**src/rtl/types_pkg.sv**
```systemverilog
// Shared instruction-memory types.
// Address/word types plus arbiter port and in-flight bundles.
package types_pkg;

  localparam int IMEM_ADDR_W = 9;
  localparam int IMEM_DATA_W = 32;
  localparam int MEM_SIZE    = 1 << IMEM_ADDR_W;

  typedef logic [IMEM_ADDR_W-1:0] address_t;
  typedef logic [IMEM_DATA_W-1:0] word_t;

  typedef enum logic {
    PORT_F = 1'b0,
    PORT_L = 1'b1
  } port_id_e;

  typedef struct packed {
    logic     valid;
    port_id_e owner;
    logic     drop;
  } inflight_t;

endpackage

```
**src/rtl/imem_rsp_fifo.sv**
```systemverilog
// Two-entry response FIFO with flush.
// One instance buffers read data for each arbiter port.
module imem_rsp_fifo
  import types_pkg::*;
#(
  parameter int DATA_W = IMEM_DATA_W
) (
  input  logic              clk,
  input  logic              rst_n,
  input  logic              i_push,
  input  logic              i_pop,
  input  logic              i_flush,
  input  logic [DATA_W-1:0] i_din,
  output logic [DATA_W-1:0] o_dout,
  output logic [1:0]        o_count,
  output logic              o_empty
);

  logic [DATA_W-1:0] r_mem0;
  logic [DATA_W-1:0] r_mem1;
  logic              r_rd;
  logic              r_wr;
  logic [1:0]        r_cnt;
  logic              w_push;
  logic              w_pop;

  assign w_pop  = i_pop & (r_cnt != 2'd0);
  assign w_push = i_push & ~i_flush;

  always_ff @(posedge clk or negedge rst_n) begin
    if (!rst_n) begin
      r_mem0 <= '0;
      r_mem1 <= '0;
      r_rd   <= 1'b0;
      r_wr   <= 1'b0;
      r_cnt  <= 2'd0;
    end else if (i_flush) begin
      r_rd   <= 1'b0;
      r_wr   <= 1'b0;
      r_cnt  <= 2'd0;
    end else begin
      if (w_push) begin
        if (r_wr) r_mem1 <= i_din;
        else      r_mem0 <= i_din;
        r_wr <= ~r_wr;
      end
      if (w_pop) r_rd <= ~r_rd;
      r_cnt <= r_cnt + {1'b0, w_push} - {1'b0, w_pop};
    end
  end

  assign o_dout  = r_rd ? r_mem1 : r_mem0;
  assign o_count = r_cnt;
  assign o_empty = (r_cnt == 2'd0);

endmodule

```
**src/rtl/imem_port_arbiter.sv**
```systemverilog
// Fetch/loader arbiter for the shared single-port imem.
// Tracks the one-cycle read latency and buffers data per port.
module imem_port_arbiter
  import types_pkg::*;
#(
  parameter int ADDR_W   = IMEM_ADDR_W,
  parameter int DATA_W   = IMEM_DATA_W,
  parameter int MAX_WAIT = 4
) (
  input  logic              clk,
  input  logic              rst_n,
  input  logic              f_req_valid,
  output logic              f_req_ready,
  input  logic [ADDR_W-1:0] f_req_addr,
  input  logic              f_flush,
  output logic              f_rsp_valid,
  input  logic              f_rsp_ready,
  output logic [DATA_W-1:0] f_rsp_data,
  input  logic              l_req_valid,
  output logic              l_req_ready,
  input  logic              l_req_we,
  input  logic [ADDR_W-1:0] l_req_addr,
  input  logic [DATA_W-1:0] l_req_wdata,
  output logic              l_rsp_valid,
  input  logic              l_rsp_ready,
  output logic [DATA_W-1:0] l_rsp_data,
  output logic              mem_en,
  output logic              mem_we,
  output logic [ADDR_W-1:0] mem_addr,
  output logic [DATA_W-1:0] mem_wdata,
  input  logic [DATA_W-1:0] mem_rdata,
  output logic              busy
);

  localparam int WW = $clog2(MAX_WAIT + 1);

  inflight_t         r_inf;
  inflight_t         w_inf_nxt;
  logic [WW-1:0]     r_wait;
  logic [ADDR_W-1:0] r_addr;

  logic [1:0] w_f_cnt, w_l_cnt;
  logic [1:0] w_f_occ, w_l_occ;
  logic       w_f_empty, w_l_empty;
  logic       w_f_inf, w_l_inf;
  logic       w_f_pop, w_l_pop;
  logic       w_f_push, w_l_push;
  logic       w_f_elig, w_l_elig;
  logic       w_f_want, w_l_want;
  logic       w_gnt_f, w_gnt_l;
  logic       w_f_drop;

  assign w_f_inf = r_inf.valid & (r_inf.owner == PORT_F);
  assign w_l_inf = r_inf.valid & (r_inf.owner == PORT_L);
  assign w_f_occ = w_f_cnt + {1'b0, w_f_inf};
  assign w_l_occ = w_l_cnt + {1'b0, w_l_inf};

  assign w_f_pop = f_rsp_valid & f_rsp_ready;
  assign w_l_pop = l_rsp_valid & l_rsp_ready;

  // A full port may still issue when a pop frees a slot this cycle.
  assign w_f_elig = (w_f_occ < 2'd2) |
                    ((w_f_occ == 2'd2) & w_f_pop);
  assign w_l_elig = l_req_we | (w_l_occ < 2'd2) |
                    ((w_l_occ == 2'd2) & w_l_pop);

  assign w_f_want = rst_n & f_req_valid & w_f_elig & ~f_flush;
  assign w_l_want = rst_n & l_req_valid & w_l_elig;

  assign w_gnt_l = w_l_want &
                   (~w_f_want | (r_wait == WW'(MAX_WAIT)));
  assign w_gnt_f = w_f_want & ~w_gnt_l;

  assign f_req_ready = w_gnt_f;
  assign l_req_ready = w_gnt_l;
  assign mem_en      = w_gnt_f | w_gnt_l;

  always_comb begin
    mem_we    = 1'b0;
    mem_addr  = r_addr;
    mem_wdata = '0;
    unique case (1'b1)
      w_gnt_l: begin
        mem_we    = l_req_we;
        mem_addr  = l_req_addr;
        mem_wdata = l_req_wdata;
      end
      w_gnt_f: begin
        mem_addr  = f_req_addr;
      end
      default: begin
        mem_we    = 1'b0;
      end
    endcase
  end

  always_comb begin
    w_inf_nxt       = '0;
    w_inf_nxt.valid = w_gnt_f | (w_gnt_l & ~l_req_we);
    w_inf_nxt.owner = w_gnt_l ? PORT_L : PORT_F;
    w_inf_nxt.drop  = 1'b0;
  end

  // A flush kills the fetch read whose data lands this cycle.
  assign w_f_drop = r_inf.drop | f_flush;
  assign w_f_push = w_f_inf & ~w_f_drop;
  assign w_l_push = w_l_inf & ~r_inf.drop;

  always_ff @(posedge clk or negedge rst_n) begin
    if (!rst_n) begin
      r_inf  <= '0;
      r_wait <= '0;
      r_addr <= '0;
    end else begin
      r_inf <= w_inf_nxt;
      if (mem_en) r_addr <= mem_addr;
      if (!l_req_valid || w_gnt_l)
        r_wait <= '0;
      else if (r_wait != WW'(MAX_WAIT))
        r_wait <= r_wait + WW'(1);
    end
  end

  imem_rsp_fifo #(.DATA_W(DATA_W)) u_f_fifo (
    .clk     (clk),
    .rst_n   (rst_n),
    .i_push  (w_f_push),
    .i_pop   (w_f_pop),
    .i_flush (f_flush),
    .i_din   (mem_rdata),
    .o_dout  (f_rsp_data),
    .o_count (w_f_cnt),
    .o_empty (w_f_empty)
  );

  imem_rsp_fifo #(.DATA_W(DATA_W)) u_l_fifo (
    .clk     (clk),
    .rst_n   (rst_n),
    .i_push  (w_l_push),
    .i_pop   (w_l_pop),
    .i_flush (1'b0),
    .i_din   (mem_rdata),
    .o_dout  (l_rsp_data),
    .o_count (w_l_cnt),
    .o_empty (w_l_empty)
  );

  assign f_rsp_valid = ~w_f_empty;
  assign l_rsp_valid = ~w_l_empty;
  assign busy        = r_inf.valid | ~w_f_empty | ~w_l_empty;

endmodule

```
**config.mk**
```make
export PLATFORM = asap7
export DESIGN_NAME = imem_port_arbiter
export DESIGN_NICKNAME = d
export VERILOG_FILES = /design/src/rtl/types_pkg.sv /design/src/rtl/imem_rsp_fifo.sv /design/src/rtl/imem_port_arbiter.sv
export SDC_FILE = /design/constraint.sdc
export NUM_CORES = 1
export LEC_CHECK = 0
export BUFFER_PORTS_ARGS = -buffer_cell BUFx4_ASAP7_75t_R
export CAP_MARGIN = 20
export CORE_ASPECT_RATIO = 0.7
export CORE_MARGIN = 0.75
export CORE_UTILIZATION = 34
export CORNER = TC
export CTS_CLUSTER_SIZE = 20
export DETAILED_ROUTE_END_ITERATION = 6
export PLACE_DENSITY = 0.64
export SETUP_SLACK_MARGIN = 10.0
export SYNTH_ARGS = -nofsm -noshare
export SYNTH_HDL_FRONTEND = slang
export SYNTH_SLANG_ARGS = --single-unit
```
**constraint.sdc**
```tcl
# times in ps, capacitances in fF
create_clock -name clk -period 340 [get_ports clk]
set_clock_uncertainty 20 [all_clocks]
set_input_delay 17 -clock clk [delete_from_list [all_inputs] [get_ports clk]]
set_output_delay 17 -clock clk [all_outputs]
set_load 1 [all_outputs]
```
# == Word level (Yosys, flattened, before mapping) ==
# Cells that the tools add are included.
# W data, S select, Z words.
# classes
add_sub_neg,6
multipliers,0
n_div,0
n_lt_le_gt_ge,2
eq_ne,4
shift,0
mux,13
bitwise_logic,37
reduce_logical,13
# ops
operator,n
$mux W32,3
$and A1 B1 Y1,18
$pmux W9 S2,1
$not A1 Y1,11
$reduce_bool A2 Y1,5
$or A1 B1 Y1,8
$add A2 B1 Y2,3
$mux W1,6
$mux W3,2
$reduce_and A3 Y1,2
$eq A2 B2 Y1 const B,2
$logic_not A2 Y1,2
$lt A2 B2 Y1 const B,2
$reduce_and A2 Y1,2
$sub A2 B1 Y2,2
$add A3 B1 Y3 const B,1
$eq A3 B3 Y1 const B,1
$ne A3 B3 Y1 const B,1
$mux W2,1
$logic_not A1 Y1,1
$logic_or A1 B1 Y1,1
# totals
ff_bits,150
latch_bits,0
mem_bits_rw,0
rom_bits,0
inputBits,90
out_inout_bits,112
word_cells,89
mem_count,0

# == Logic depth before layout (Yosys ltp) ==
# Gate-level depths: netlist of the first run.
# depth
depth_word,14
ltp_mapped,9
mapped_depth_nobuf,7

# == Cells and area by module ==
# Synthesis of the first run repeated with hierarchy kept, for this count alone.
# unflattened
hier_cells,829
area_unflattened_um2,118.390
# modules_own_cells
module,instances,cells_each,area_per_inst_um2,seq_area_each_um2
imem_rsp_fifo,2,345,50.476,25.777
imem_port_arbiter,1,139,17.438,5.307

# == Worst setup path before layout of the first run ==
# Ideal clock, no wire load.
# synth_path
kind,reg2out
startpoint,"reg u_l_fifo.r_cnt[0], in the netlist u_l_fifo.o_count[0]"
endpoint,out mem_addr[0]
arrival_time_ps,268.0
required_time_ps,303.0
setup_slack_ps,35.0
stages_incl_launch_ff,9
path_buffers,1
path_cell_list,DFFASRHQNx1 > OR2x2 > OR2x2 > AO21x2 > AND2x4 > NAND2x2 > INVx5 > BUFx12f > AO221x1
# synth_via
elab_chain_len,10
word_cells_on_any_way,14
classes_between,1 x add/sub; 1 x order compare; 1 x eq/ne; 1 x mux; 9 x bitwise; 1 x reduce/logical
# synth_lines
item,line_no,source
start: declaration,imem_rsp_fifo.sv:23,logic [1:0] r_cnt;
start signal: assignment,imem_rsp_fifo.sv:48,"r_cnt <= r_cnt + {1'b0, w_push} - {1'b0, w_pop};"
"parallel branches: the longest is 4 deep, another holds $add A2 B1 Y2",-,
$or A1 B1 Y1 *,imem_port_arbiter.sv:64,assign w_l_elig = l_req_we | (w_l_occ < 2'd2) |
$and A1 B1 Y1 *,imem_port_arbiter.sv:68,assign w_l_want = rst_n & l_req_valid & w_l_elig;
$and A1 B1 Y1 *,imem_port_arbiter.sv:70,assign w_gnt_l = w_l_want &
net l_req_ready,imem_port_arbiter.sv:20,"output logic l_req_ready,"
$not A1 Y1,imem_port_arbiter.sv:72,assign w_gnt_f = w_f_want & ~w_gnt_l;
$and A1 B1 Y1,imem_port_arbiter.sv:72,
$pmux W9 S2 *,imem_port_arbiter.sv:82,unique case (1'b1)
end: declaration,imem_port_arbiter.sv:29,"output logic [ADDR_W-1:0] mem_addr,"
# Mark *: on every way through the listed nets, which the timed path passes.

# == Final worst setup path of the first run ==
# layout_path
startpoint,reg r_inf[1] (netlist bit)
endpoint,out mem_addr[4]
# layout_via
elab_chain_len,14
word_cells_on_any_way,23
classes_between,2 x add/sub; 2 x order compare; 2 x eq/ne; 1 x mux; 16 x bitwise
# layout_lines
item,line_no,source
start: declaration,imem_port_arbiter.sv:37,inflight_t r_inf;
start signal: assignment,imem_port_arbiter.sv:115,r_inf <= w_inf_nxt;
$not A1 Y1,imem_port_arbiter.sv:53,assign w_f_inf = r_inf.valid & (r_inf.owner == PORT_F);
$and A1 B1 Y1,imem_port_arbiter.sv:53,
$add A2 B1 Y2,imem_port_arbiter.sv:55,"assign w_f_occ = w_f_cnt + {1'b0, w_f_inf};"
$eq A2 B2 Y1,imem_port_arbiter.sv:63,((w_f_occ == 2'd2) & w_f_pop);
$and A1 B1 Y1,imem_port_arbiter.sv:63,
$or A1 B1 Y1,imem_port_arbiter.sv:62,assign w_f_elig = (w_f_occ < 2'd2) |
$and A1 B1 Y1 (2 in series),imem_port_arbiter.sv:67,assign w_f_want = rst_n & f_req_valid & w_f_elig & ~f_flush;
$not A1 Y1,imem_port_arbiter.sv:71,(~w_f_want | (r_wait == WW'(MAX_WAIT)));
$or A1 B1 Y1,imem_port_arbiter.sv:71,
$and A1 B1 Y1,imem_port_arbiter.sv:70,
$not A1 Y1,imem_port_arbiter.sv:72,
$and A1 B1 Y1,imem_port_arbiter.sv:72,
$pmux W9 S2 *,imem_port_arbiter.sv:82,
# Mark *: on every way between the ends. The rest lies on a longest branch, timed or not.

==> results of run 1 <==
==> final timing paths <==
kind	start	endpoint	slack [ps]	cells past startpoint
hold / removal	mem_rdata[27]	u_l_fifo.r_mem1[27]	3	5
hold reg to reg	u_f_fifo.r_mem1[13]	u_f_fifo.r_mem1[13]	49	2
setup / recovery	r_inf[1]	mem_addr[4]	-60	8
max in group asynchronous	rst_n	u_f_fifo.r_mem0[23]	178	5
setup reg to reg	r_inf[1]	u_f_fifo.r_mem0[17]	0.4	7
min in group asynchronous	rst_n	u_f_fifo.r_mem1[10]	5	5
==> power by group through the flow <==
stage	logic (mW)	registers, mW	clock network (mW)
floorplan	0.688	0.857	0
global placement	1.03	0.865	0
detailed placement	1.03	0.868	0
CTS	1.12	0.859	0.646
global route	1.18	0.870	0.663
finish	1.12	0.859	0.639
==> cell usage after synthesis, drive strengths merged <==
master     number
OA211           2
XOR2            1
OR2             5
DFFASRHQN     150
TIEHI           1
INV            78
AOI21           3
OAI21           2
OR3             8
NOR2           76
AND3           38
NAND2          76
AO221          19
AO21          127
NAND3           1
BUF            51
AO32            1
AND4            5
OA21           72
AND2           63
XNOR2           5
AND5            1
==> registers in the layout, summed over array words and instances (netlist names), 3 cells and up <==
register / cells
r_addr: 9
u_f_fifo.r_mem0: 32
r_wait: 3
u_f_fifo.r_mem1: 32
u_l_fifo.r_mem0: 32
u_l_fifo.r_mem1: 32
==> routing by layer <==
layer	part of all wire	GRT usage	vias to the layer above
M6	0	0	0
M1	-	-	3552
M2	0.41	0.225	5132
M4	0.12	0.0395	96
M5	0.021	0.0191	0
M7	0	0	-
M3	0.46	0.169	579
==> cells by family (layout without fill, tap and decap cells) <==
kind of cell	count (synthesis)	count (layout)	synth area share
compound gates	226	227	0.198
xor+xnor	6	6	0.00857
buf+inv	129	559	0.0695
flops	150	150	0.506
other cells	1	150	0.000390
simple gates	273	273	0.218
==> cell usage in the layout, fill, tap and decap left out, types with 2 or more instances in the layout <==
master and n:
INVx4_ASAP7_75t_R 4, NAND2x2_ASAP7_75t_R 2, INVx1_ASAP7_75t_R 76, BUFx8_ASAP7_75t_R 4
AOI21x1_ASAP7_75t_R 3, INVx5_ASAP7_75t_R 2, AND4x1_ASAP7_75t_R 5, BUFx2_ASAP7_75t_R 208
AO221x1_ASAP7_75t_R 19, AO21x2_ASAP7_75t_R 2, BUFx4f_ASAP7_75t_R 44, BUFx16f_ASAP7_75t_R 16
BUFx6f_ASAP7_75t_R 9, BUFx10_ASAP7_75t_R 4, OR2x2_ASAP7_75t_R 5, TIEHIx1_ASAP7_75t_R 150
NOR2x2_ASAP7_75t_R 8, BUFx4_ASAP7_75t_R 157, OR3x1_ASAP7_75t_R 8, DFFASRHQNx1_ASAP7_75t_R 150
AND2x2_ASAP7_75t_R 61, NOR2x1_ASAP7_75t_R 68, NAND2x1_ASAP7_75t_R 74, OAI21x1_ASAP7_75t_R 2
OA211x2_ASAP7_75t_R 3, AO21x1_ASAP7_75t_R 125, XNOR2x2_ASAP7_75t_R 5, OA21x2_ASAP7_75t_R 72
BUFx3_ASAP7_75t_R 30, AND2x4_ASAP7_75t_R 2, AND3x1_ASAP7_75t_R 37
==> metrics by stage <==
stage               area [µm²]  power [mW]  utilization  hold WS, ps
floorplan                  119        1.55            -        -24.2
global placement           141        1.89        0.430         4.18
detailed placement         141        1.90        0.430         4.36
CTS                        166        2.63        0.506       0.0268
global route               167        2.72        0.508        0.790
finish                     167        2.62        0.508         3.39
==> repair_timing <==
| item | 4_1_cts | 5_1_grt |
|---|---|---|
| setup buffers | 15 | 5 |
| hold buffers | 206 | 0 |
| endpoints found under the hold margin | 257 | 0 |
| resized for setup | 58 | 12 |
| cloned | 3 | 0 |
| setup endpoints to repair | 45 | 78 |
| pin swaps | 7 | 5 |
==> area by class of cell <==
type | instances | area, µm² | area share
clock buffer | 25 | 6.59 | 0.0395
clock inverter | 5 | 0.437 | 0.00262
inverter | 78 | 3.48 | 0.0209
multi-input combinational | 506 | 48.3 | 0.290
sequential | 150 | 56.9 | 0.341
tap | 112 | 3.27 | 0.0196
tie | 150 | 6.56 | 0.0394
timing repair buffer | 450 | 41.1 | 0.247
timing repair inverter | 1 | 0.0875 | 0.000525
==> worst min-delay path, cell delays in order <==
cell,delay (ps)
BUFx2_ASAP7_75t_R,15
BUFx2_ASAP7_75t_R,17
BUFx4_ASAP7_75t_R,24
BUFx2_ASAP7_75t_R,21
AO21x1_ASAP7_75t_R,21
==> flow_results.xml, run 1 <==
<?xml version="1.0" encoding="UTF-8"?>
<metrics>
  <group name="drt">
    <metric name="avg_vias_per_cell" unit="">6.34</metric>
    <metric name="wl_per_cell" unit="µm">1.96</metric>
    <metric name="drt_iter0_markers" unit="">186</metric>
    <metric name="remaining_drc_errors" unit="">0</metric>
    <metric name="m2_wirelength" unit="µm">1170</metric>
    <metric name="routed-via-count" unit="">9359</metric>
    <metric name="initial_drt_pass_iterations" unit="">6</metric>
    <metric name="route.m4.wl" unit="µm">335</metric>
    <metric name="wirelength" unit="µm">2890</metric>
    <metric name="ant_nets" unit="">0</metric>
    <metric name="m3_wirelength" unit="µm">1320</metric>
  </group>
  <group name="sta">
    <metric name="maxSlewViolCount" unit="">0</metric>
    <metric name="worst_slew_pin_slew" unit="ps">308</metric>
    <metric name="maxSlewHeadroom" unit="">0.0366</metric>
    <metric name="timing_hold_violations_final" unit="">0</metric>
    <metric name="final.period_utilization" unit="">1.18</metric>
    <metric name="setup_violations" unit="">45</metric>
    <metric name="rsz0062_at_grt" unit="">yes</metric>
    <metric name="final_period_minus_worst_setup_slack" unit="ps">400</metric>
    <metric name="final_worst_setup_slack" unit="ps">-60.5</metric>
    <metric name="timing.setup.tns" unit="ps">-2462</metric>
    <metric name="maxClockFrequency" unit="GHz">2.50</metric>
  </group>
  <group name="power_and_ir_drop">
    <metric name="power.combinational.fraction" unit="">0.429</metric>
    <metric name="power.static_leakage" unit="nW">132</metric>
    <metric name="power.density" unit="nW/µm²">15700</metric>
    <metric name="switching_power" unit="mW">0.774</metric>
    <metric name="worst_ir_drop_on_vdd" unit="mV">7.27</metric>
    <metric name="power_frac_clock" unit="">0.244</metric>
    <metric name="p_int" unit="mW">1.85</metric>
    <metric name="share_seq_of_total_power" unit="">0.328</metric>
    <metric name="switching_power_share_of_the_total" unit="">0.295</metric>
  </group>
  <group name="global_routing">
    <metric name="grt_first_pass_wirelength" unit="µm">4580</metric>
    <metric name="globalRouteTotalUtil" unit="">0.0917</metric>
    <metric name="number_of_global_route_vias_before_repair" unit="">8925</metric>
    <metric name="overflow" unit="">0</metric>
    <metric name="maximum_number_of_pins_on_one_net_before_global_route_repair" unit="">107</metric>
  </group>
  <group name="die">
    <metric name="count_of_boundary_i_o_pins" unit="">202</metric>
    <metric name="fp.dieArea" unit="µm²">388</metric>
    <metric name="horizontal_die_dimension" unit="µm">23.2</metric>
    <metric name="coreArea" unit="µm²">328</metric>
    <metric name="initial_core_utilization" unit="">0.342</metric>
    <metric name="rows" unit="">56</metric>
    <metric name="dieHeight" unit="µm">16.7</metric>
  </group>
  <group name="cts">
    <metric name="cts_inserted_buffers" unit="">17</metric>
    <metric name="cts.htree.levels" unit="">4</metric>
    <metric name="insertion_delay_of_the_later_clocked_pin_in_the_worst_skew_pair" unit="ps">77</metric>
    <metric name="cts.sinks" unit="">150</metric>
    <metric name="clkTransAtPathRegs" unit="ps">13</metric>
    <metric name="clock_path_buffers" unit="">2</metric>
    <metric name="clock-root-buffer" unit="">BUFx8_ASAP7_75t_R</metric>
    <metric name="cts_tree" unit="">done</metric>
  </group>
  <group name="status">
    <metric name="failed_checks" unit="">negative setup slack</metric>
    <metric name="status" unit="">complete, but fails checks</metric>
  </group>
  <group name="logic_synthesis">
    <metric name="total_standard_cell_area_after_synthesis" unit="µm²">112</metric>
    <metric name="synthCells" unit="">785</metric>
    <metric name="yosysUniqueCellTypes" unit="">31</metric>
    <metric name="yosys_warnings" unit="">1</metric>
    <metric name="yosysSeqAreaShare" unit="">0.506</metric>
    <metric name="yosysTopAreaCellShare" unit="">0.506</metric>
    <metric name="synth_largest_area_cell" unit="">DFFASRHQNx1_ASAP7_75t_R</metric>
    <metric name="syn_area_cell" unit="µm²">0.143</metric>
    <metric name="yosys-top-cells-area" unit="">DFFASRHQNx1_ASAP7_75t_R (51%), AO21x1_ASAP7_75t_R (9.7%), OA21x2_ASAP7_75t_R (6.5%)</metric>
    <metric name="register_bit_total_from_synthesis" unit="">150</metric>
  </group>
  <group name="flow_run">
    <metric name="maxCapViolations" unit="">0</metric>
  </group>
  <group name="layout">
    <metric name="antenna_cells" unit="">0</metric>
    <metric name="fillerInstances" unit="">1651</metric>
    <metric name="final_cells" unit="">1477</metric>
    <metric name="drive_gt1_frac" unit="">0.473</metric>
    <metric name="synthToLayoutAreaGrowth" unit="%">48.4</metric>
    <metric name="layout.nets" unit="">1444</metric>
  </group>
  <group name="worst_hold_path">
    <metric name="hold_path.class" unit="">in -&gt; reg</metric>
  </group>
  <group name="setup_path">
    <metric name="worst-endpoint-arrival" unit="ps">363</metric>
    <metric name="critical_path_max_stage_delay" unit="ps">78</metric>
    <metric name="cp_cell_sequence" unit="">BUFx3, NAND2x2, AO21x2, AO32x1, BUFx6f, NOR2x2, AO221x1, BUFx4f</metric>
    <metric name="setup.worst_path.start_class" unit="">flop</metric>
    <metric name="crit_path_max_fanout" unit="">6</metric>
    <metric name="timing.setup.critical_path_class" unit="">reg -&gt; out</metric>
    <metric name="cp_top_family" unit="">compound AO/OA/AOI/OAI gates</metric>
    <metric name="crit_slowest_cell" unit="">DFFASRHQNx1_ASAP7_75t_R</metric>
    <metric name="end_kind" unit="">primary output</metric>
    <metric name="critical_path_rt" unit="ps">303</metric>
    <metric name="critical_path_buf_inv_count" unit="">3</metric>
  </group>
  <group name="place">
    <metric name="place_inst" unit="">1221</metric>
    <metric name="place.port_buffers" unit="">201</metric>
    <metric name="pre_cts_ws" unit="ps">15.4</metric>
    <metric name="hpwlAfterDp" unit="µm">1760</metric>
    <metric name="gp_routability_congestion" unit="">0.547</metric>
  </group>
</metrics>
No activity file was read; power rests on OpenSTA's default activity.
==> run 2: changes to the inputs <==
--- a/config.mk
+++ b/config.mk
@@ -7,14 +7,17 @@
 export LEC_CHECK = 0
 export BUFFER_PORTS_ARGS = -buffer_cell BUFx4_ASAP7_75t_R
 export CAP_MARGIN = 20
+export CELL_PAD_IN_SITES_DETAIL_PLACEMENT = 1
+export CELL_PAD_IN_SITES_GLOBAL_PLACEMENT = 2
 export CORE_ASPECT_RATIO = 0.7
 export CORE_MARGIN = 0.75
 export CORE_UTILIZATION = 34
 export CORNER = TC
 export CTS_CLUSTER_SIZE = 20
 export DETAILED_ROUTE_END_ITERATION = 6
-export PLACE_DENSITY = 0.64
+export PLACE_DENSITY = 0.86
 export SETUP_SLACK_MARGIN = 10.0
+export SKIP_LAST_GASP = 1
 export SYNTH_ARGS = -nofsm -noshare
 export SYNTH_HDL_FRONTEND = slang
 export SYNTH_SLANG_ARGS = --single-unit
==> flow_results.xml, run 2 (synthesis results as in run 1) <==
<?xml version="1.0" encoding="UTF-8"?>
<metrics>
  <group name="global_routing">
    <metric name="number_of_global_route_vias_before_repair" unit="">9506</metric>
    <metric name="globalRouteTotalUtil" unit="">0.0998</metric>
    <metric name="maximum_number_of_pins_on_one_net_before_global_route_repair" unit="">74</metric>
    <metric name="grt_first_pass_wirelength" unit="µm">4920</metric>
    <metric name="overflow" unit="">0</metric>
  </group>
  <group name="cts">
    <metric name="cts.sinks" unit="">150</metric>
    <metric name="cts.htree.levels" unit="">4</metric>
    <metric name="cts_tree" unit="">done</metric>
    <metric name="cts_inserted_buffers" unit="">17</metric>
    <metric name="clock-root-buffer" unit="">BUFx8_ASAP7_75t_R</metric>
    <metric name="clock_path_buffers" unit="">2</metric>
    <metric name="insertion_delay_of_the_later_clocked_pin_in_the_worst_skew_pair" unit="ps">78</metric>
    <metric name="clkTransAtPathRegs" unit="ps">14</metric>
  </group>
  <group name="setup_path">
    <metric name="worst-endpoint-arrival" unit="ps">375</metric>
    <metric name="timing.setup.critical_path_class" unit="">reg -&gt; out</metric>
    <metric name="critical_path_rt" unit="ps">303</metric>
    <metric name="setup.worst_path.start_class" unit="">flop</metric>
    <metric name="crit_path_max_fanout" unit="">5</metric>
    <metric name="end_kind" unit="">primary output</metric>
  </group>
  <group name="die">
    <metric name="coreArea" unit="µm²">328</metric>
    <metric name="rows" unit="">56</metric>
    <metric name="count_of_boundary_i_o_pins" unit="">202</metric>
    <metric name="fp.dieArea" unit="µm²">388</metric>
    <metric name="dieHeight" unit="µm">16.7</metric>
    <metric name="horizontal_die_dimension" unit="µm">23.2</metric>
    <metric name="initial_core_utilization" unit="">0.342</metric>
  </group>
  <group name="layout">
    <metric name="final_area" unit="µm²">170</metric>
    <metric name="drive_gt1_frac" unit="">0.484</metric>
    <metric name="layout.nets" unit="">1477</metric>
    <metric name="antenna_cells" unit="">0</metric>
    <metric name="area.sequential" unit="µm²">56.9</metric>
    <metric name="most_common_library_cell_in_the_layout_ignoring_fill_and_taps" unit="">BUFx2_ASAP7_75t_R</metric>
    <metric name="multiInputGateArea" unit="µm²">48.1</metric>
    <metric name="fin_util" unit="">0.517</metric>
    <metric name="fillerInstances" unit="">2290</metric>
    <metric name="synthToLayoutAreaGrowth" unit="%">51.1</metric>
    <metric name="commonest_cells_after_routing_fill_and_taps_aside" unit="">BUFx2_ASAP7_75t_R (223), BUFx4_ASAP7_75t_R (163), DFFASRHQNx1_ASAP7_75t_R (150), TIEHIx1_ASAP7_75t_R (150), AO21x1_ASAP7_75t_R (125)</metric>
  </group>
  <group name="sta">
    <metric name="rsz0062_at_grt" unit="">yes</metric>
    <metric name="timing.setup.tns" unit="ps">-2686</metric>
    <metric name="final_period_minus_worst_setup_slack" unit="ps">412</metric>
    <metric name="worst_slew_pin_slew" unit="ps">206</metric>
    <metric name="maxSlewViolCount" unit="">0</metric>
    <metric name="setup_violations" unit="">55</metric>
    <metric name="timing_hold_violations_final" unit="">0</metric>
    <metric name="final_worst_setup_slack" unit="ps">-72.2</metric>
    <metric name="maxSlewHeadroom" unit="">0.357</metric>
    <metric name="maxClockFrequency" unit="GHz">2.43</metric>
    <metric name="final.period_utilization" unit="">1.21</metric>
  </group>
  <group name="drt">
    <metric name="routed-via-count" unit="">9703</metric>
    <metric name="wirelength" unit="µm">3200</metric>
    <metric name="avg_vias_per_cell" unit="">6.42</metric>
    <metric name="remaining_drc_errors" unit="">0</metric>
    <metric name="wl_per_cell" unit="µm">2.12</metric>
    <metric name="initial_drt_pass_iterations" unit="">4</metric>
    <metric name="ant_nets" unit="">0</metric>
    <metric name="drt_iter0_markers" unit="">174</metric>
  </group>
  <group name="place">
    <metric name="detailed_place.area" unit="µm²">141</metric>
    <metric name="place.port_buffers" unit="">201</metric>
    <metric name="pre_cts_ws" unit="ps">13.4</metric>
    <metric name="hpwlAfterDp" unit="µm">1890</metric>
    <metric name="gp_routability_congestion" unit="">0.536</metric>
  </group>
  <group name="status">
    <metric name="failed_checks" unit="">negative setup slack</metric>
    <metric name="status" unit="">complete, but fails checks</metric>
  </group>
  <group name="power_and_ir_drop">
    <metric name="worst_ir_drop_on_vdd" unit="mV">6.51</metric>
    <metric name="power.static_leakage" unit="nW">136</metric>
    <metric name="power.density" unit="nW/µm²">15500</metric>
  </group>
  <group name="flow_run">
    <metric name="maxCapViolations" unit="">0</metric>
  </group>
  <group name="worst_hold_path">
    <metric name="hold_path.class" unit="">in -&gt; reg</metric>
  </group>
</metrics>
==> run 2: cell types whose count changed in the layout (fill, tap and decap cells not counted), sizes merged <==
cell,change
OA211,+1
INV,+8
CKINVDC,+1
BUF,+25
==> run 2: final cells by class <==
cell class,instances,share of cell area
tie cells,150,0.0387
clock buffers,20,0.0344
inverters,78,0.0205
well taps,112,0.0192
flip-flops and latches,150,0.335
clock inverters,12,0.00808
repair inverters,3,0.00129
multi-input cells,507,0.283
repair buffers,480,0.260
==> run 2: metal layers <==
layer  track usage  wire (µm)  vias up
M1               -          -     3624
M2           0.233       1260     5389
M3           0.195       1540      571
M4          0.0402        326      119
M5          0.0215         73        0
M6               0          0        0
M7               0          0        -
==> run 2: metrics by stage <==
stage | total power [mW] | hold slack, ps | std cells
after global placement | 1.90 | 5.95 | 1225
after global routing | 2.74 | 1.45 | 1512
after CTS | 2.64 | 0.0878 | 1496
final | 2.64 | 2.55 | 1512
after floorplan | 1.55 | -24.2 | 934
after detailed placement | 1.91 | 5.78 | 1225
==> run 2: worst max-delay path, cell delays in order, from the launching register on <==
cell and delay [ps]:
DFFASRHQNx1_ASAP7_75t_R 70, AO21x1_ASAP7_75t_R 32, OR3x1_ASAP7_75t_R 33, AND3x4_ASAP7_75t_R 27, AO32x1_ASAP7_75t_R 41, BUFx6f_ASAP7_75t_R 27, NOR2x1_ASAP7_75t_R 15, AO221x1_ASAP7_75t_R 24
BUFx4_ASAP7_75t_R 25
==> run 2: path summary, 6_finish.rpt <==
| kind | from | end | slack (ps) | depth (start not counted) |
|---|---|---|---|---|
| max | u_l_fifo.o_count[0] | mem_addr[7] | -72 | 8 |
| min | mem_rdata[12] | u_l_fifo.r_mem1[12] | 3 | 5 |
| max reg2reg | r_inf[2] | r_addr[6] | -9 | 10 |
| min reg2reg | u_f_fifo.r_mem1[5] | u_f_fifo.r_mem1[5] | 49 | 2 |
| max in group asynchronous | rst_n | u_f_fifo.r_mem0[28] | 88 | 6 |
| min in group asynchronous | rst_n | u_l_fifo.r_mem1[3] | 6 | 5 |
==> run 2: report_power, final <==
group	internal (mW)	switching [mW]	total, mW
combinational	0.704	0.438	1.14
clock	0.380	0.254	0.635
sequential	0.743	0.118	0.862
==> run 2: repair_timing <==
item | CTS | global route
gates cloned | 5 | 6
endpoints found under the hold margin | 230 | 1
setup buffers | 12 | 11
pin swaps | 20 | 26
gates resized for setup | 30 | 48
endpoints found under the setup margin | 45 | 70
hold buffers | 222 | 1
==> run 3: changes to the inputs <==
==> constraint.sdc (replaced) <==
# times in ps, capacitances in fF
create_clock -name clk -period 340 [get_ports clk]
set_clock_uncertainty 20 [all_clocks]
set_input_delay 0 -clock clk [delete_from_list [all_inputs] [get_ports clk]]
set_output_delay 0 -clock clk [all_outputs]
set_load 1 [all_outputs]
==> flow_results.xml, run 3 (synthesis results as in run 1) <==
<?xml version="1.0" encoding="UTF-8"?>
<metrics>
  <group name="layout">
    <metric name="final_area" unit="µm²">171</metric>
    <metric name="layout.nets" unit="">1510</metric>
    <metric name="most_common_library_cell_in_the_layout_ignoring_fill_and_taps" unit="">BUFx2_ASAP7_75t_R</metric>
    <metric name="drive_gt1_frac" unit="">0.499</metric>
    <metric name="antenna_cells" unit="">0</metric>
    <metric name="synthToLayoutAreaGrowth" unit="%">52.4</metric>
    <metric name="commonest_cells_after_routing_fill_and_taps_aside" unit="">BUFx2_ASAP7_75t_R (268), BUFx4_ASAP7_75t_R (184), DFFASRHQNx1_ASAP7_75t_R (150), TIEHIx1_ASAP7_75t_R (150), AO21x1_ASAP7_75t_R (125)</metric>
    <metric name="fin_util" unit="">0.521</metric>
  </group>
  <group name="worst_hold_path">
    <metric name="hold_path.class" unit="">in -&gt; reg</metric>
    <metric name="timing.hold.worst.start" unit="">mem_rdata[10]</metric>
  </group>
  <group name="die">
    <metric name="initial_core_utilization" unit="">0.342</metric>
    <metric name="fp.dieArea" unit="µm²">388</metric>
    <metric name="coreArea" unit="µm²">328</metric>
    <metric name="count_of_boundary_i_o_pins" unit="">202</metric>
    <metric name="dieHeight" unit="µm">16.7</metric>
    <metric name="rows" unit="">56</metric>
    <metric name="horizontal_die_dimension" unit="µm">23.2</metric>
  </group>
  <group name="sta">
    <metric name="maxClockFrequency" unit="GHz">2.52</metric>
    <metric name="worst_hold_slack" unit="ps">1.79</metric>
    <metric name="rsz0062_at_grt" unit="">yes</metric>
    <metric name="final_period_minus_worst_setup_slack" unit="ps">397</metric>
    <metric name="worst_slew_pin_slew" unit="ps">231</metric>
    <metric name="maxSlewHeadroom" unit="">0.277</metric>
    <metric name="timing_hold_violations_final" unit="">0</metric>
    <metric name="maxSlewViolCount" unit="">0</metric>
    <metric name="final_worst_setup_slack" unit="ps">-56.7</metric>
    <metric name="setup_violations" unit="">68</metric>
    <metric name="final.period_utilization" unit="">1.17</metric>
  </group>
  <group name="drt">
    <metric name="routed-via-count" unit="">9915</metric>
    <metric name="avg_vias_per_cell" unit="">6.42</metric>
    <metric name="ant_nets" unit="">0</metric>
    <metric name="drt_iter0_markers" unit="">213</metric>
    <metric name="remaining_drc_errors" unit="">0</metric>
    <metric name="wirelength" unit="µm">3340</metric>
    <metric name="wl_per_cell" unit="µm">2.16</metric>
    <metric name="initial_drt_pass_iterations" unit="">6</metric>
  </group>
  <group name="place">
    <metric name="gp_routability_congestion" unit="">0.545</metric>
    <metric name="detailed_place.area" unit="µm²">141</metric>
    <metric name="place.port_buffers" unit="">201</metric>
    <metric name="hpwlAfterDp" unit="µm">1840</metric>
  </group>
  <group name="setup_path">
    <metric name="cp_cell_sequence" unit="">BUFx3, NAND2x1, AO21x2, AO32x1, BUFx3, NOR2x1, AO221x1, BUFx4f</metric>
    <metric name="critical_path_rt" unit="ps">320</metric>
    <metric name="crit_path_max_fanout" unit="">5</metric>
    <metric name="setup.worst_path.start_class" unit="">flop</metric>
    <metric name="startpoint" unit="">u_f_fifo.o_count[1]</metric>
    <metric name="worst-endpoint-arrival" unit="ps">377</metric>
    <metric name="end_kind" unit="">primary output</metric>
    <metric name="worst_path_most_repeated_cell" unit="">BUFx3_ASAP7_75t_R</metric>
    <metric name="critical_path_max_stage_delay" unit="ps">78</metric>
    <metric name="timing.rr.start" unit="">r_inf[1]</metric>
    <metric name="timing.setup.critical_path_class" unit="">reg -&gt; out</metric>
    <metric name="crit_slowest_cell" unit="">DFFASRHQNx1_ASAP7_75t_R</metric>
  </group>
  <group name="power_and_ir_drop">
    <metric name="worst_ir_drop_on_vdd" unit="mV">6.83</metric>
    <metric name="power.density" unit="nW/µm²">15500</metric>
    <metric name="power.static_leakage" unit="nW">136</metric>
    <metric name="report.power.total" unit="mW">2.64</metric>
  </group>
  <group name="global_routing">
    <metric name="grt_first_pass_wirelength" unit="µm">5050</metric>
    <metric name="globalRouteTotalUtil" unit="">0.102</metric>
    <metric name="number_of_global_route_vias_before_repair" unit="">9746</metric>
    <metric name="overflow" unit="">0</metric>
    <metric name="maximum_number_of_pins_on_one_net_before_global_route_repair" unit="">137</metric>
  </group>
  <group name="cts">
    <metric name="insertion_delay_of_the_later_clocked_pin_in_the_worst_skew_pair" unit="ps">79</metric>
    <metric name="cts.htree.levels" unit="">4</metric>
    <metric name="cts_tree" unit="">done</metric>
    <metric name="clock-root-buffer" unit="">BUFx8_ASAP7_75t_R</metric>
    <metric name="clock_path_buffers" unit="">2</metric>
    <metric name="clkTransAtPathRegs" unit="ps">13</metric>
    <metric name="cts.sinks" unit="">150</metric>
    <metric name="cts_inserted_buffers" unit="">17</metric>
  </group>
  <group name="flow_run">
    <metric name="maxCapViolations" unit="">0</metric>
  </group>
  <group name="status">
    <metric name="failed_checks" unit="">negative setup slack</metric>
    <metric name="status" unit="">complete, but fails checks</metric>
  </group>
</metrics>
-- run 3: final cells by class --
type	count	area (µm²)
multi-input cells	506	48.1
repair buffers	515	45.6
repair inverters	2	0.146
clock inverters	10	1.05
flip-flops and latches	150	56.9
inverters	78	3.50
clock buffers	22	6.01
tie cells	150	6.56
well taps	112	3.27
fillers	2366	157
-- run 3: worst paths after layout --
kind	cells after the start	end	slack [ps]
min reg2reg	2	u_f_fifo.r_mem1[5]	49
max in group asynchronous	6	u_f_fifo.r_mem1[17]	205
max reg2reg	10	r_addr[4]	-16
min	6	u_l_fifo.r_mem1[10]	2
min in group asynchronous	6	r_wait[0]	5
max	8	mem_addr[7]	-57
-- run 3: where the power goes --
| group | total [mW] | internal, mW | switching (mW) |
|---|---|---|---|
| clock network | 0.626 | 0.382 | 0.244 |
| logic | 1.16 | 0.713 | 0.443 |
| registers | 0.863 | 0.743 | 0.120 |
| total | 2.64 | 1.84 | 0.807 |
-- run 3: through the flow --
| stage | setup slack, ps | TNS (ps) | instances |
|---|---|---|---|
| after floorplan | 45.2 | 0 | 934 |
| after global placement | 19.6 | 0 | 1220 |
| after detailed placement | 18.4 | 0 | 1220 |
| after CTS | -44.7 | -1762 | 1527 |
| after global routing | -66.3 | -2848 | 1545 |
| final | -56.7 | -2308 | 1545 |
-- run 3: worst max-delay path, delay by kind of cell (launching register included) --
family / cells / cell delay [ps]
AO/OA/AOI/OAI: 3 / 104
AND/OR/NAND/NOR: 2 / 30
buffers and inverters: 3 / 83
flip-flops: 1 / 78
-- run 3: repair_timing --
action | CTS | global route
pin swaps | 14 | 1
gates cloned | 6 | 1
setup buffers | 15 | 6
hold buffers | 255 | 12
setup endpoints to repair | 45 | 86
resized for setup | 38 | 14
hold endpoints to repair | 298 | 6
-- run 3: per-layer routing --
layer	GRT usage	wire length, µm	part of all wire
M7	0	0	0
M6	0	0	0
M5	0.0248	100	0.030
M4	0.0418	363	0.11
M3	0.204	1620	0.49
M2	0.230	1250	0.38
